File: src/rtl/ema_level_detector.sv
// Hysteresis level detector for the EMA filter output.
// It uses two thresholds and only changes level after HOLD_N consecutive qualifying samples.
// Defining EMA_DET_PEAK_TRACK_EN adds a peak_out port that tracks the highest sample of each high episode.
module ema_level_detector #(
  parameter int DATA_W = 8,
  parameter int TH_HI  = 128,
  parameter int TH_LO  = 64,
  parameter int HOLD_N = 4,
  parameter int CNT_W  = 16
) (
  input  logic              clk,
  input  logic              reset,
  input  logic [DATA_W-1:0] ema_in,
  input  logic              in_valid,
  output logic              level_high,
  output logic              rise_pulse,
  output logic              fall_pulse,
  output logic [7:0]        qual_cnt,
`ifdef EMA_DET_PEAK_TRACK_EN
  output logic [CNT_W-1:0]  event_count,
  output logic [DATA_W-1:0] peak_out
`else
  output logic [CNT_W-1:0]  event_count
`endif
);

  typedef enum logic [1:0] {LOW, ARM_HI, HIGH, ARM_LO} state_t;

  localparam logic [DATA_W-1:0] TH_HI_V = DATA_W'(TH_HI);
  localparam logic [DATA_W-1:0] TH_LO_V = DATA_W'(TH_LO);
  localparam logic [7:0]        HOLD_V  = 8'(HOLD_N);
  localparam logic [CNT_W-1:0]  CNT_MAX = {CNT_W{1'b1}};

  state_t     state, state_next;
  logic [7:0] qual_next, qual_inc;
  logic       rise_next, fall_next;
  logic       ge_hi, le_lo;

  assign ge_hi    = (ema_in >= TH_HI_V);
  assign le_lo    = (ema_in <= TH_LO_V);
  assign qual_inc = qual_cnt + 8'd1;

  // Samples that land between the two thresholds never qualify, so they
  // always drop an armed state back to its stable state.
  always_comb begin
    state_next = state;
    qual_next  = qual_cnt;
    rise_next  = 1'b0;
    fall_next  = 1'b0;
    if (in_valid) begin
      case (state)
        LOW: begin
          if (ge_hi) begin
            if (HOLD_V == 8'd1) begin
              state_next = HIGH;
              qual_next  = 8'd0;
              rise_next  = 1'b1;
            end else begin
              state_next = ARM_HI;
              qual_next  = 8'd1;
            end
          end else begin
            qual_next = 8'd0;
          end
        end
        ARM_HI: begin
          if (ge_hi) begin
            if (qual_inc == HOLD_V) begin
              state_next = HIGH;
              qual_next  = 8'd0;
              rise_next  = 1'b1;
            end else begin
              qual_next = qual_inc;
            end
          end else begin
            state_next = LOW;
            qual_next  = 8'd0;
          end
        end
        HIGH: begin
          if (le_lo) begin
            if (HOLD_V == 8'd1) begin
              state_next = LOW;
              qual_next  = 8'd0;
              fall_next  = 1'b1;
            end else begin
              state_next = ARM_LO;
              qual_next  = 8'd1;
            end
          end else begin
            qual_next = 8'd0;
          end
        end
        ARM_LO: begin
          if (le_lo) begin
            if (qual_inc == HOLD_V) begin
              state_next = LOW;
              qual_next  = 8'd0;
              fall_next  = 1'b1;
            end else begin
              qual_next = qual_inc;
            end
          end else begin
            state_next = HIGH;
            qual_next  = 8'd0;
          end
        end
        default: begin
          state_next = LOW;
          qual_next  = 8'd0;
        end
      endcase
    end
  end

  always_ff @(posedge clk) begin
    if (reset) begin
      state       <= LOW;
      qual_cnt    <= 8'd0;
      level_high  <= 1'b0;
      rise_pulse  <= 1'b0;
      fall_pulse  <= 1'b0;
      event_count <= '0;
    end else begin
      state      <= state_next;
      qual_cnt   <= qual_next;
      level_high <= (state_next == HIGH) || (state_next == ARM_LO);
      rise_pulse <= rise_next;
      fall_pulse <= fall_next;
      if (rise_next && (event_count != CNT_MAX)) begin
        event_count <= event_count + CNT_W'(1);
      end
    end
  end

`ifdef EMA_DET_PEAK_TRACK_EN
  // The peak is loaded at the rise and then follows the maximum of the
  // high episode. It is left alone after the fall until the next rise.
  always_ff @(posedge clk) begin
    if (reset) begin
      peak_out <= '0;
    end else if (rise_next) begin
      peak_out <= ema_in;
    end else if (in_valid && ((state == HIGH) || (state == ARM_LO)) && (ema_in > peak_out)) begin
      peak_out <= ema_in;
    end
  end
`endif

endmodule

File: config.mk
export PLATFORM = ihp-sg13g2
export DESIGN_NAME = ema_level_detector
export DESIGN_NICKNAME = d
export VERILOG_FILES = /design/src/rtl/ema_level_detector.sv
export SDC_FILE = /design/constraint.sdc
export NUM_CORES = 1
export LEC_CHECK = 0
export ABC_AREA = 1
export ABC_CLOCK_PERIOD_IN_PS = 3720
export BUFFER_PORTS_ARGS = -buffer_cell sg13g2_buf_2
export CAP_MARGIN = 20
export CORE_ASPECT_RATIO = 1.1
export CORE_UTILIZATION = 58
export DETAILED_ROUTE_END_ITERATION = 8
export GPL_TIMING_DRIVEN = 0
export PLACE_DENSITY = 0.86
export SLEW_MARGIN = 20
export SYNTH_ARGS = -nofsm -noshare
export SYNTH_HDL_FRONTEND = slang
export SYNTH_SLANG_ARGS = --single-unit
export TNS_END_PERCENT = 10
File: constraint.sdc
create_clock -name clk -period 3.72 [get_ports clk]
set_input_delay 0.744 -clock clk [delete_from_list [all_inputs] [get_ports clk]]
set_output_delay 0.744 -clock clk [all_outputs]
set_load 0.02 [all_outputs]
==> impl_metrics.env <==
export IMPL_finalHoldViolCount=0
export IMPL_dp_cells=256
export IMPL_slew_violations=0
export IMPL_dr_pass1_iters=4
export IMPL_ant_nets=0
export IMPL_viasPerCell=5.10
export IMPL_io_pins=38
export IMPL_grt_max_degree=9
export IMPL_power_density_mw_per_mm2=151
export IMPL_crit_path_end_kind="flip-flop"
export IMPL_num_nets_final=274
export IMPL_drive_gt1_share_pct=20.7
export IMPL_status="finished, final reports clean"
export IMPL_hold_path_class="flip-flop to flip-flop"
export IMPL_wirelength_um=4660
export IMPL_tap_cells=0
export IMPL_r2r_start="qual_cnt[0]"
export IMPL_dieHeight_um=107
export IMPL_period_minus_slack_ns=2.11
export IMPL_clkLatencyLatePin_ns=0.20
export IMPL_hold_depth=2
export IMPL_place_congestion=0.473
export IMPL_ys_types=24
export IMPL_initialDrtViolationCount=59
export IMPL_cts_buffers=5
export IMPL_netlist_area_sq_mm=0.00276
export IMPL_antenna_cells_inserted=0
export IMPL_crit_end="event_count[5]"
export IMPL_num_vias=1332
export IMPL_rows=18
export IMPL_rsz0062_at_grt="false"
export IMPL_placed_area_sq_mm=0.00332
export IMPL_clk_pin_slew_worst_paths_ns=0.07
export IMPL_clock_sinks=28
export IMPL_htree_levels=2
export IMPL_dieArea_sq_mm=0.0108
export IMPL_setup_viol=0
export IMPL_ff2ff_path_depth=17
export IMPL_post_place_ws_ns=1.52
export IMPL_grt_usage_pct=6.51
export IMPL_worstSetupStartpointType="flip-flop"
export IMPL_grt_pass1_vias=1297
export IMPL_drv_fanout=0
export IMPL_coreArea_sq_mm=0.00444
export IMPL_grt_pass1_wl_um=7590
export IMPL_yosysSeqAreaShare_pct=49.7
export IMPL_antenna_found_initial=0
export IMPL_yosysWarnings=1
export IMPL_r2r_end="event_count[5]"
export IMPL_synth_seq_cells=28
export IMPL_drc=0
export IMPL_relSlewSlack_pct=90.4
export IMPL_cp_required_ns=3.80
export IMPL_wl_metal3_um=1810
export IMPL_cts_root_buf="buf_2"
export IMPL_crit_type="flip-flop to flip-flop"
export IMPL_p_leak_nw=79.3
export IMPL_mostFrequentLayoutCell="buf_2"
export IMPL_cap_violations=0
export IMPL_cts_setup_buffers=0
export IMPL_die_w_um=101
export IMPL_wl_metal4_um=117
export IMPL_start_util_pct=62.1
export IMPL_synth_avg_cell_area_sq_um=14.7
export IMPL_wl_per_cell_um=17.8
export IMPL_path_max_fanout=8
export IMPL_fin_cells=261
export IMPL_place_hpwl_um=3790
export IMPL_cts_buffer_depth=2
export IMPL_postSynthCellCount=188
export IMPL_worstMarginPinSlew_ns=0.242
export IMPL_fin_crit_sh_pct=56.8
export IMPL_r2r_slack_ns=1.61
export IMPL_worst_slack_ns=1.61
export IMPL_crit_start="qual_cnt[0]"
export IMPL_min_delay_start="event_count[6]"
export IMPL_grt_ovfl_total=0
export IMPL_cts_tree="built"
export IMPL_synth_main_ff_cell="dfrbpq_1"
export IMPL_final_cell_mix="buf_2, nand2_1, dfrbpq_1, tiehi, nor2_1"
export IMPL_finClkSkew_ns=0.00624
export IMPL_portBuffers=36
export IMPL_postCtsHoldBufs=0
export IMPL_arrival_ns=2.19
export IMPL_timing_fmax_mhz=474
export IMPL_ir_worst_vdd_v=0.00126
export IMPL_cts_resized=0
export IMPL_wl_metal2_um=2730
export IMPL_tns_ns=0
export IMPL_final_area_sq_mm=0.00336
export IMPL_area_growth_pct=21.9
[logic make-up after synthesis]
family                    share of synthesized area [%]
DFF                                                49.7
xor gates and xnor gates                           4.74
and+or+nand+nor                                    30.1
buffers and inverters                              7.17
other                                             0.263
AOI/OAI and AO/OA                                  8.03
[through the flow]
stage / power, mW / hold slack (ns) / utilization, %
6_report: 0.508 / 0.309 / 75.7
5_1_grt: 0.524 / 0.333 / 75.7
4_1_cts: 0.511 / 0.317 / 75.7
3_5_place_dp: 0.433 / 0.295 / 74.7
3_3_place_gp: 0.432 / 0.297 / 73.9
2_1_floorplan: 0.426 / 0.305 / -
[Yosys cell counts (2+ instances only)]
master | number | area, sq um
nor4_1 | 3 | 32.7
a21oi_1 | 17 | 154
xnor2_1 | 6 | 87.1
o21ai_1 | 3 | 27.2
nor3_2 | 4 | 65.3
buf_4 | 2 | 29.0
inv_2 | 2 | 14.5
a21o_1 | 2 | 25.4
nor2_1 | 26 | 189
inv_1 | 20 | 109
nor3_1 | 6 | 54.4
nand2_1 | 36 | 261
buf_1 | 3 | 21.8
nand4_1 | 2 | 21.8
xor2_1 | 3 | 43.5
nand3_1 | 12 | 109
dfrbpq_1 | 28 | 1370
nor2b_1 | 5 | 45.4
nand2_2 | 3 | 32.7
[where the power goes]
part | switching, mW | internal, mW
Sequential | 0.00101 | 0.405
Clock | 0.0559 | 0.0271
Combinational | 0.0124 | 0.00671
Total | 0.0693 | 0.438
[flip-flops by register name, summed over array words and instances, names as in the netlist]
name	count
fall_pulse	1
state	2
event_count	16
rise_pulse	1
qual_cnt	8
[worst max-delay path: stages, from the launching register on]
cell and delay, ns:
dfrbpq_1 0.24, nand2_1 0.08, inv_1 0.06, nand2_1 0.06, nor2_1 0.09, nand2_1 0.09
nor2b_1 0.09, nand2_1 0.08, xor2_1 0.10, nand2_1 0.11, nor3_2 0.14, nand2_2 0.09
buf_1 0.16, inv_1 0.09, buf_4 0.11, buf_1 0.17, nand3_1 0.15, a21oi_1 0.08
[worst min-delay path by stage]
stage                          end  slack (ns)
global route        event_count[6]        0.33
finish              event_count[6]        0.31
global placement    event_count[6]        0.30
detailed placement  event_count[6]        0.30
floorplan                 state[0]        0.30
CTS                 event_count[6]        0.32
[final cells by class]
type	count	area (sq um)
buffer	6	74.4
fill	214	1080
tie	28	203
multi-input combinational	131	1180
sequential	28	1370
timing repair buffer	41	363
inverter	22	123
clock buffer	5	45.4
[routing by layer]
layer / track usage [%] / vias to the layer above / share of wire, %
Metal3: 8.73 / 22 / 39
Metal5: 0 / - / 0
Metal2: 18.5 / 568 / 59
Metal1: - / 742 / -
Metal4: 0 / 0 / 2.5
No activity file was read; power rests on OpenSTA's default activity.
